File: src/rtl/stopwatch_bcd.sv
// Four-digit BCD stopwatch (SS.hh) running from the 5 MHz board clock.
// Two raw push-buttons are synchronised, debounced and edge-detected.
// The resulting pulses drive a RUN/STOP/IDLE state machine.
// A prescaler divides clk5 down to the 0.01 s count tick.
module stopwatch_bcd #(
    parameter int TICK_DIV  = 50000,
    parameter int DB_CYCLES = 50000
) (
    input  logic        clk5,
    input  logic        reset,
    input  logic        btnStartStop,
    input  logic        btnClear,
    output logic [15:0] dispVal,
    output logic        running
);

    localparam int PW = (TICK_DIV > 1) ? $clog2(TICK_DIV) : 1;
    localparam int DW = (DB_CYCLES > 1) ? $clog2(DB_CYCLES) : 1;
    localparam logic [PW-1:0] PRE_MAX = PW'(TICK_DIV - 1);
    localparam logic [DW-1:0] DB_MAX  = DW'(DB_CYCLES - 1);

    typedef enum logic [1:0] {
        IDLE = 2'd0,
        RUN  = 2'd1,
        STOP = 2'd2
    } state_t;

    // Button index 0 is start/stop, index 1 is clear.
    logic [1:0]    btn_raw;
    logic [1:0]    sync1;
    logic [1:0]    sync2;
    logic [1:0]    level;
    logic [1:0]    level_d;
    logic [1:0]    pulse;
    logic [DW-1:0] db_cnt [2];
    logic          ss_pulse;
    logic          clr_pulse;

    state_t        state_q;
    state_t        state_d;
    logic          clear_cnt;
    logic          tick;
    logic [PW-1:0] pre_q;
    logic [15:0]   bcd_next;
    logic          carry;

    assign btn_raw   = {btnClear, btnStartStop};
    assign ss_pulse  = pulse[0];
    assign clr_pulse = pulse[1];

    // Two-flop synchroniser bringing the raw buttons into the clk5 domain.
    // NOTE: sequential state uses non-blocking (<=) so every flop samples the pre-edge value of its source.
    always_ff @(posedge clk5) begin
        if (reset) begin
            sync1 <= 2'b00;
            sync2 <= 2'b00;
        end else begin
            sync1 <= btn_raw;
            sync2 <= sync1;
        end
    end

    // Debounce: accept a new level only after DB_CYCLES consecutive differing samples.
    // NOTE: the per-button counter array is only two entries, so it is reset like any other flop.
    always_ff @(posedge clk5) begin
        if (reset) begin
            level <= 2'b00;
            for (int i = 0; i < 2; i++) db_cnt[i] <= '0;
        end else begin
            for (int i = 0; i < 2; i++) begin
                if (sync2[i] != level[i]) begin
                    if (db_cnt[i] == DB_MAX) begin
                        level[i]  <= sync2[i];
                        db_cnt[i] <= '0;
                    end else begin
                        db_cnt[i] <= db_cnt[i] + 1'b1;
                    end
                end else begin
                    db_cnt[i] <= '0;
                end
            end
        end
    end

    // Registered rising-edge detector: one pulse per accepted press, none on release.
    always_ff @(posedge clk5) begin
        if (reset) begin
            level_d <= 2'b00;
            pulse   <= 2'b00;
        end else begin
            level_d <= level;
            pulse   <= level & ~level_d;
        end
    end

    // FSM state register.
    always_ff @(posedge clk5) begin
        if (reset) state_q <= IDLE;
        else       state_q <= state_d;
    end

    // FSM next state; clear takes priority over start/stop only when stopped.
    // NOTE: every output of a combinational block gets a default first, otherwise a latch is inferred.
    always_comb begin
        state_d   = state_q;
        clear_cnt = 1'b0;
        case (state_q)
            IDLE: begin
                if (ss_pulse)       state_d = RUN;
                else if (clr_pulse) clear_cnt = 1'b1;
            end
            RUN: begin
                if (ss_pulse) state_d = STOP;
            end
            STOP: begin
                if (clr_pulse) begin
                    state_d   = IDLE;
                    clear_cnt = 1'b1;
                end else if (ss_pulse) begin
                    state_d = RUN;
                end
            end
            default: state_d = IDLE;
        endcase
    end

    assign tick = (state_q == RUN) && (pre_q == PRE_MAX);

    // BCD increment with digit-to-digit carry; 99.99 rolls over to 00.00.
    always_comb begin
        bcd_next = dispVal;
        carry    = 1'b1;
        for (int d = 0; d < 4; d++) begin
            if (carry) begin
                if (bcd_next[4*d +: 4] == 4'd9) begin
                    bcd_next[4*d +: 4] = 4'd0;
                end else begin
                    bcd_next[4*d +: 4] = bcd_next[4*d +: 4] + 4'd1;
                    carry              = 1'b0;
                end
            end
        end
    end

    // Prescaler, displayed count and running flag.
    always_ff @(posedge clk5) begin
        if (reset) begin
            pre_q   <= '0;
            dispVal <= 16'h0000;
            running <= 1'b0;
        end else begin
            running <= (state_d == RUN);
            if (clear_cnt) begin
                pre_q   <= '0;
                dispVal <= 16'h0000;
            end else begin
                if (tick) dispVal <= bcd_next;
                if (state_q == RUN)
                    pre_q <= tick ? '0 : pre_q + 1'b1;
                else if (state_q == IDLE && ss_pulse)
                    pre_q <= '0;
            end
        end
    end

endmodule

File: config.mk
export PLATFORM = ihp-sg13g2
export DESIGN_NAME = stopwatch_bcd
export DESIGN_NICKNAME = d
export VERILOG_FILES = /design/src/rtl/stopwatch_bcd.sv
export SDC_FILE = /design/constraint.sdc
export NUM_CORES = 1
export LEC_CHECK = 0
export BUFFER_PORTS_ARGS = -buffer_cell sg13g2_buf_1
export CAP_MARGIN = 20
export CORE_UTILIZATION = 60
export CTS_CLUSTER_SIZE = 6
export DETAILED_ROUTE_END_ITERATION = 10
export GPL_TIMING_DRIVEN = 1
export PLACE_DENSITY_LB_ADDON = 0.15
export SYNTH_ARGS = -nofsm -noshare
export SYNTH_HDL_FRONTEND = slang
export SYNTH_SLANG_ARGS = --single-unit
File: constraint.sdc
create_clock -name clk5 -period 4.1 [get_ports clk5]
set_clock_uncertainty 0.05 [all_clocks]
set_input_delay 1.025 -clock clk5 [delete_from_list [all_inputs] [get_ports clk5]]
set_output_delay 1.025 -clock clk5 [all_outputs]
set_load 0.05 [all_outputs]
==> metrics.md, run 1 <==
| Metric | Value |
|---|---|
| # clock sinks | 76 |
| Max FO, Critical Path | 7 |
| Initial Util | 0.625 |
| Area grow syn2layout | 12.2% |
| First-pass GRT wire length | around 17 mm |
| Peak VDD IR | approximately 2.6 mV |
| Top-area cell type share of the netlist area | 0.515 |
| Routability cong. | around 0.47 |
| Buf/Inv on CP | 1 |
| Vias in the first global route | a little over 3000 |
| Post-synth top cells | dfrbpq_1 (76), nor2_1 (60), nand2_1 (28) |
| Die ar. | between 20000 and 25000 µm² |
| Setup crit end kind | output port |
| Arr. time, crit path | about 820 ps |
| Die width | between 100 and 150 µm |
| Least-Margin Pin Slew | 394 ps |
| Root buffer cell | buf_4 |
| Row count | 28 |
| CP max stage delay | about 250 ps |
| Combinational share of power | 0.015 |
| Post-synthesis cell area | a little over 7000 µm² |
| Crit-path cells | buf_1 |
| Worst reg-to-reg path cell count | 5 |
| Main synth FF type | dfrbpq_1 |
| Max Fclk | approximately 530 MHz |
| Fin util | 0.701 |
| Switch share | 0.136 |
| Worst slew margin | 0.843 |
| Internal power | about 1.3 mW |
| First DRT Iteration DRCs | 170 |
| Largest delay contributor family on the critical path | buffers and inverters |
| Max-fanout violation count | 1 |
| Post-CTS Resized | 0 |
| Gr ovfl total | 0 |
| Hold path depth | 1 |
| Sequential Power Share | 0.666 |
| CTS buffer count | 17 |
| Area contributors post-synth | dfrbpq_1 (51%), nor2_1 (6.0%), xor2_1 (4.2%), a21oi_1 (3.4%), nand4_1 (3.2%) |
| Final period util | 0.463 |
| Pin count of the biggest net entering global routing | 17 |
| Initial antenna violation count | 0 |
| Placed insts | 509 |
| Worst hold endpoint | pulse[1] |
| Finished Layout Cells | 530 |
| IO Port Bufs | 20 |
| Final instance area | ~8100 µm² |
| Share of cells above drive strength 1 | 0.0434 |
| Post-DP Area | roughly 7700 µm² |
| Routed wire per std cell | ~19 µm |
| Max cap viols | 0 |
| Post-DP HPWL | roughly 7.4 mm |
| Syn Area/Cell | roughly 17 µm² |
| # Taps | 0 |
| CTS tree | done |
| Sw Pwr | between 0.2 and 0.25 mW |
| Crit Path Class | register to output port |
| Final hold violations | 0 |
| Clock Path Buffers | 2 |
| Status | finished, violations left |
| Total GRT Usage | 0.0678 |
| Syn. warnings | 1 |
| IO Count | 21 |
| Post-Route WL | around 10 mm |
| Layout fillers | around 560 |
| Worst path slowest cell | buf_1 |
| Area of the core | about 12000 µm² |
| R2r setup slk | approximately 2300 ps |
| Clock Latency Late Sink | 330 ps |
| RSZ-0062 raised after global routing | no |
| Post-DRT Antenna Nets | 0 |
| Drt pass-1 iters | 5 |
| Routed vias | between 3000 and 4000 |
| Failing checks | max-fanout violations |
| HP Class | register to register |
| Clk slew on worst S/H paths | 30 ps |
| Register area share after synthesis | 0.515 |
| Share of total power in the clock network | 0.318 |
| Postcts setup bufs | 0 |
| Pwr/cell area | ~190 nW/µm² |
| Largest area contributor in the netlist | dfrbpq_1 |
| Max-slew violations | 0 |
| Footprint of the multi-input gates | approximately 3100 µm² |
| CP startpoint kind | register |
| # diodes | 0 |
| Avg Vias per Cell | about 5.7 |
| Post-Syn Instances | approximately 430 |
| DRC viols | 0 |
| Leakage | approximately 250 nW |
| Worst R2R Start | pre_q[0] |
| Reg area | between 3000 and 4000 µm² |
| Most frequent cell after synthesis | dfrbpq_1 |
| # setup viols final | 0 |
| Yosys reg bits | 76 |
| Worst Path Required | 3020 ps |
| R2R Path End | dispVal[4] |
| Min Tclk post-route | 1900 ps |
| H-tree Lvls | 4 |
| CTS Hold Bufs | 0 |
| Hold path start | level_d[1] |
| Final hold slack | 178 ps |
| Die height | about 140 µm |
| Nets | around 530 |
| Unique masters post-synth | 33 |
| Setup TNS | 0 ps |
==> cells in the final DEF (no fill, tap or decap), drive strengths merged <==
cell type | synthesis | final
dfrbpq | 76 | 76
tiehi | 1 | 76
nor2 | 61 | 61
buf | 27 | 45
nand2 | 29 | 29
a21oi | 28 | 28
o21ai | 24 | 24
inv | 18 | 22
xor2 | 21 | 21
nand4 | 21 | 21
nand3 | 19 | 19
nor2b | 16 | 16
xnor2 | 14 | 14
nand2b | 13 | 13
nand3b | 12 | 12
nor3 | 10 | 10
nor4 | 10 | 10
or3 | 8 | 8
or2 | 5 | 5
or4 | 5 | 5
mux2 | 5 | 5
a22oi | 4 | 4
and4 | 3 | 3
a21o | 2 | 2
and2 | 1 | 1
==> power groups by stage <==
| stage | Combinational, mW | Clock, mW | Sequential (mW) |
|---|---|---|---|
| after global placement | 0.0219 | 0 | 1.02 |
| after CTS | 0.0224 | 0.496 | 1.01 |
| after detailed placement | 0.0223 | 0 | 1.02 |
| final | 0.0234 | 0.482 | 1.01 |
| after global routing | 0.0270 | 0.528 | 1.01 |
| after floorplan | 0.0165 | 0 | 1.02 |
==> worst reg2reg max path, stage delays in order, from the launching register on <==
cell and delay [ps]:
dfrbpq_1 250, nand4_1 370, nor2_1 300, nand4_1 410, or3_1 230, a21oi_1 80
==> registers in the layout (all words and copies together) (netlist names) <==
signal	cells
state_q	1
running	1
level_d	2
level	2
pre_q	16
sync1	2
db_cnt	32
sync2	2
pulse	2
dispVal	16
==> worst max-delay path by stage <==
stage	start	end	slack, ps	cells past startpoint
final	running	running	2200	1
after global routing	pre_q[0]	dispVal[13]	2110	6
after CTS	running	running	2180	1
after detailed placement	reset	dispVal[15]	1960	6
after global placement	reset	dispVal[15]	2000	6
after floorplan	reset	pre_q[15]	2250	6
==> metal layers <==
layer   routed length, µm  part of all wire  up-vias  GRT usage
Metal1                  -                 -     1653          -
Metal3               4070              0.41       57      0.100
Metal2               5590              0.56     1291      0.181
Metal5                  0                 0        -          0
Metal4                254             0.026        0          0
==> final cells by class <==
type / count / area share
clock buffers: 17 / 0.0483
inverters: 18 / 0.0121
flip-flops and latches: 76 / 0.459
multi-input cells: 311 / 0.385
repair buffers: 28 / 0.0250
clock inverters: 4 / 0.00268
tie cells: 76 / 0.0680
==> cells by family after synthesis <==
| group | synth area share |
|---|---|
| AND/OR/NAND/NOR | 0.274 |
| flip-flops | 0.515 |
| AO/OA/AOI/OAI | 0.0755 |
| buffers and inverters | 0.0524 |
| XOR/XNOR | 0.0702 |
| multiplexers | 0.0125 |
| other | 0.00100 |
==> through the flow <==
step                setup slack (ps)  total power, mW
floorplan                       2250             1.04
global placement                2000             1.04
detailed placement              1960             1.04
CTS                             2180             1.53
global route                    2110             1.56
finish                          2200             1.51
No activity file was read; power rests on OpenSTA's default activity.
==> run 2, diff against run 1 <==
==> constraint.sdc (replaced) <==
create_clock -name clk5 -period 1.9 [get_ports clk5]
set_clock_uncertainty 0.05 [all_clocks]
set_input_delay 0.475 -clock clk5 [delete_from_list [all_inputs] [get_ports clk5]]
set_output_delay 0.475 -clock clk5 [all_outputs]
set_load 0.05 [all_outputs]
==> metrics.md, run 2 (synthesis gave the netlist of run 1 again) <==
| Metric | Value |
|---|---|
| Status | finished, violations left |
| Failing checks | max-fanout violations |
| Clock Path Buffers | 2 |
| Nets | roughly 540 |
| Gr ovfl total | 0 |
| Metal3 Usage GRT | 0.0994 |
| Min Tclk post-route | 1600 ps |
| Regs by FF count | db_cnt x32, dispVal x16, pre_q x16 |
| # setup viols final | 0 |
| Hold path start | level_d[0] |
| # diodes | 0 |
| Max-slew violations | 0 |
| Worst slew margin | 0.845 |
| Post-Route WL | approximately 9.9 mm |
| Post-DP HPWL | 7.42 mm |
| Routed vias | 3048 |
| IO Count | 21 |
| HP Class | register to register |
| Routed wire per std cell | ~19 µm |
| Routability cong. | about 0.46 |
| Worst Path Required | 2050 ps |
| Worst path slowest cell | nand4_1 |
| Crit path top cell by count | or4_1 |
| Final hold violations | 0 |
| Drt pass-1 iters | 4 |
| Clock Latency Late Sink | 330 ps |
| First-pass GRT wire length | around 17 mm |
| Area grow syn2layout | 12.5% |
| Die ar. | approximately 21000 µm² |
| RSZ-0062 raised after global routing | no |
| Area of the core | approximately 12000 µm² |
| Peak VDD IR | between 4 and 5 mV |
| Max-fanout violation count | 1 |
| Worst reg-to-reg path cell count | 5 |
| Finished Layout Cells | 533 |
| Post-CTS Resized | 0 |
| R2r setup slk | around 300 ps |
| CP max stage delay | between 400 and 500 ps |
| Least-Margin Pin Slew | 389 ps |
| CTS Hold Bufs | 0 |
| Clk slew on worst S/H paths | roughly 30 ps |
| DRC viols | 0 |
| Row count | 28 |
| First DRT Iteration DRCs | 135 |
| Placed insts | 512 |
| Share of cells above drive strength 1 | 0.0432 |
| GR Layer Usage Metal2 | 0.180 |
| CTS buffer count | 17 |
| Setup TNS | 0 ps |
| Grt peak-use layer | Metal2 |
| # Taps | 0 |
| Die width | 145 µm |
| Commonest non-fill, non-tap cells in the layout | dfrbpq_1 (76), tiehi (76), nor2_1 (60), buf_1 (31), nand2_1 (28) |
| # clock sinks | 76 |
| Root buffer cell | buf_4 |
| Crit Path Class | register to register |
| Max reg flops | 32 |
| Post-DRT Antenna Nets | 0 |
| Max Fclk | roughly 630 MHz |
| Worst R2R Start | pre_q[4] |
| Initial Util | 0.625 |
| Max FO, Critical Path | 8 |
| Setup crit end | dispVal[13] |
| H-tree Lvls | 4 |
| Postcts setup bufs | 0 |
| Total GRT Usage | 0.0673 |
| IO Port Bufs | 20 |
| R2R Path End | dispVal[13] |
| Leakage | approximately 250 nW |
| Setup crit end kind | register |
| Arr. time, crit path | about 1800 ps |
| Layout fillers | 551 |
| Final period util | 0.839 |
| CTS tree | done |
| Max cap viols | 0 |
| Pwr/cell area | just over 400 nW/µm² |
| Crit path launch | pre_q[4] |
| Die height | between 100 and 150 µm |
| Vias in the first global route | approximately 3000 |
| CP startpoint kind | register |
| Initial antenna violation count | 0 |
| Top reg by flops | db_cnt |
| Avg Vias per Cell | 5.72 |
| Pin count of the biggest net entering global routing | 17 |
| Crit-path cells | or4_1 -> nor4_2 -> nand4_1 -> or4_1 -> a21oi_1 |
| Metal4 Usage GRT | 0 |
run 2: critical path: cells and delay by family (launching register included):
family | cells | cell delay [ps]
AO/OA/AOI/OAI | 1 | 80
flip-flops | 1 | 230
AND/OR/NAND/NOR | 4 | 1110
run 2: area by class of cell:
cell class / count / area (µm²) / area share
clock buffer: 17 / 392 / 0.0482
multi-input combinational: 311 / 3130 / 0.384
clock inverter: 4 / 21.8 / 0.00268
tie: 76 / 552 / 0.0678
sequential: 76 / 3720 / 0.458
inverter: 18 / 98.0 / 0.0120
timing repair buffer: 31 / 225 / 0.0276
run 2: how the worst min path moves through the flow:
| stage | to | slack [ps] | cells past startpoint |
|---|---|---|---|
| after floorplan | pulse[0] | 160 | 1 |
| final | pulse[0] | 180 | 1 |
| after detailed placement | pulse[0] | 170 | 1 |
| after CTS | pulse[0] | 180 | 1 |
| after global placement | pulse[1] | 170 | 1 |
| after global routing | pulse[1] | 180 | 1 |
run 2: stage by stage:
step | worst slack (ps) | hold slack [ps] | utilization | cell area (µm²) | total power, mW
2_1_floorplan | 556 | 164 | - | 7780 | 2.24
3_3_place_gp | 359 | 167 | 0.667 | 7720 | 2.25
3_5_place_dp | 303 | 169 | 0.667 | 7720 | 2.25
4_1_cts | 288 | 178 | 0.703 | 8140 | 3.30
5_1_grt | 125 | 185 | 0.703 | 8140 | 3.38
6_report | 305 | 177 | 0.703 | 8140 | 3.28
run 2: power by group:
part           switching [mW]  internal (mW)  total, mW
Clock                   0.409          0.640       1.05
Combinational          0.0410         0.0103     0.0513
Sequential            0.00318           2.17       2.18
run 2: routing by layer:
layer	wire length [µm]	vias to the layer above
Metal1	-	1650
Metal3	4130	55
Metal4	273	0
Metal5	0	-
Metal2	5490	1343
==> run 3, diff against run 2 <==
--- a/config.mk
+++ b/config.mk
@@ -7,7 +7,7 @@
 export LEC_CHECK = 0
 export BUFFER_PORTS_ARGS = -buffer_cell sg13g2_buf_1
 export CAP_MARGIN = 20
-export CORE_UTILIZATION = 60
+export CORE_UTILIZATION = 55
 export CTS_CLUSTER_SIZE = 6
 export DETAILED_ROUTE_END_ITERATION = 10
 export GPL_TIMING_DRIVEN = 1
==> constraint.sdc (replaced) <==
create_clock -name clk5 -period 1.4 [get_ports clk5]
set_clock_uncertainty 0.05 [all_clocks]
set_input_delay 0.35 -clock clk5 [delete_from_list [all_inputs] [get_ports clk5]]
set_output_delay 0.35 -clock clk5 [all_outputs]
set_load 0.05 [all_outputs]
==> metrics.md, run 3 (synthesis gave the netlist of run 1 again) <==
| Metric | Value |
|---|---|
| Setup TNS | 0 ps |
| Arr. time, crit path | ~1500 ps |
| Max-fanout violation count | 1 |
| RSZ-0062 raised after global routing | yes |
| Routed wire per std cell | 18.1 µm |
| Clock Path Buffers | 2 |
| Root buffer cell | buf_4 |
| Peak VDD IR | ~6.0 mV |
| Crit Path Class | register to register |
| Setup crit end kind | register |
| Drt pass-1 iters | 4 |
| # diodes | 0 |
| Worst hold endpoint | sync1[1] |
| Clk slew on worst S/H paths | ~30 ps |
| First DRT Iteration DRCs | 81 |
| Max-slew violations | 0 |
| # clock sinks | 76 |
| CTS buffer count | 17 |
| Post-DRT Antenna Nets | 0 |
| Hold path depth | 2 |
| Max cap viols | 0 |
| Area grow syn2layout | 15.9% |
| H-tree Lvls | 4 |
| CTS tree | done |
| Worst slew margin | 0.856 |
| Worst reg-to-reg path cell count | 9 |
| IO Port Bufs | 20 |
| Row count | 29 |
| R2r setup slk | about 73 ps |
| Pwr/cell area | between 500 and 600 nW/µm² |
| Final hold violations | 0 |
| Hold path start | btnClear |
| IO Count | 21 |
| Routed vias | about 3100 |
| First-pass GRT wire length | between 15 and 20 mm |
| Commonest non-fill, non-tap cells in the layout | dfrbpq_1 (76), tiehi (76), nor2_1 (59), buf_1 (54), nand2_1 (28) |
| Top reg by flops | db_cnt |
| Regs by FF count | db_cnt x32, dispVal x16, pre_q x16 |
| Avg Vias per Cell | 5.54 |
| Routability cong. | approximately 0.47 |
| Nets | between 500 and 600 |
| HP Class | primary input to register |
| Worst Path Required | ~1600 ps |
| DRC viols | 0 |
| Share of cells above drive strength 1 | 0.0552 |
| Max reg flops | 32 |
| Gr ovfl total | 0 |
| Status | finished, violations left |
| Failing checks | max-fanout violations |
| R2R Path End | pre_q[10] |
| Die ar. | roughly 22000 µm² |
| Post-Route WL | about 10 mm |
| Max Fclk | between 700 and 800 MHz |
| Total GRT Usage | 0.0654 |
| Max FO, Critical Path | 6 |
| # Taps | 0 |
| Die height | around 150 µm |
| Worst R2R Start | pre_q[2] |
| Least-Margin Pin Slew | between 300 and 400 ps |
| Post-DP HPWL | between 7 and 8 mm |
| Clock Latency Late Sink | roughly 330 ps |
| Pin count of the biggest net entering global routing | 17 |
| Initial Util | 0.578 |
| Final hold slack | roughly 120 ps |
| Initial antenna violation count | 0 |
| # setup viols final | 0 |
| Vias in the first global route | between 3000 and 4000 |
| Area of the core | ~13000 µm² |
| CP startpoint kind | register |
| Leakage | between 200 and 300 nW |
| Die width | 150 µm |
| Final period util | 0.948 |
| Min Tclk post-route | between 1000 and 1500 ps |
[run 3: metrics by stage]
| step | power [mW] | instance area (µm²) | setup WS, ps | util | std cells |
|---|---|---|---|---|---|
| final | 4.45 | 8380 | 72.7 | 0.670 | 562 |
| after global routing | 4.60 | 8380 | -47.6 | 0.670 | 562 |
| after CTS | 4.49 | 8330 | 41.9 | 0.665 | 558 |
| after detailed placement | 3.05 | 7920 | 47.8 | 0.632 | 537 |
| after global placement | 3.05 | 7920 | 68.4 | 0.632 | 537 |
| after floorplan | 3.04 | 7780 | 56.1 | - | 508 |
[run 3: repair_timing]
action	4_1_cts	5_1_grt
setup buffers	0	4
resized for setup	0	5
hold buffers	0	0
endpoints found under the setup margin	0	11
[run 3: final cells by class]
class	count	area [µm²]
Clock buffer	17	392
Clock inverter	4	21.8
Fill cell	631	4140
Inverter	18	98.0
Multi-Input combinational cell	311	3140
Sequential cell	76	3720
Tie cell	76	552
Timing Repair Buffer	60	457
[run 3: worst max-delay path: stages (launching register included)]
cell and delay (ps):
dfrbpq_1 220, nand4_1 170, buf_1 170, nor4_2 120, buf_2 150, buf_1 80, buf_1 70, o21ai_1 60
nor2_1 80, nor3_1 50
[run 3: how the worst max path moves through the flow]
stage | start | end | slack [ps] | depth (start not counted)
floorplan | dispVal[3] | dispVal[13] | 60 | 6
global placement | pre_q[4] | dispVal[10] | 70 | 7
detailed placement | pre_q[2] | pre_q[13] | 50 | 6
CTS | pre_q[2] | pre_q[13] | 40 | 6
global route | pre_q[2] | pre_q[10] | -50 | 9
finish | pre_q[2] | pre_q[10] | 70 | 9
[run 3: power by group]
part	switching [mW]	internal, mW	total (mW)
combinational	0.0566	0.0161	0.0727
clock	0.557	0.869	1.43
sequential	0.00433	2.95	2.95
[run 3: metal layers]
layer | up-vias | wire, µm | GRT usage
Metal5 | - | 0 | 0
Metal4 | 0 | 162 | 0
Metal3 | 41 | 4370 | 0.106
Metal2 | 1348 | 5630 | 0.162
Metal1 | 1725 | - | -
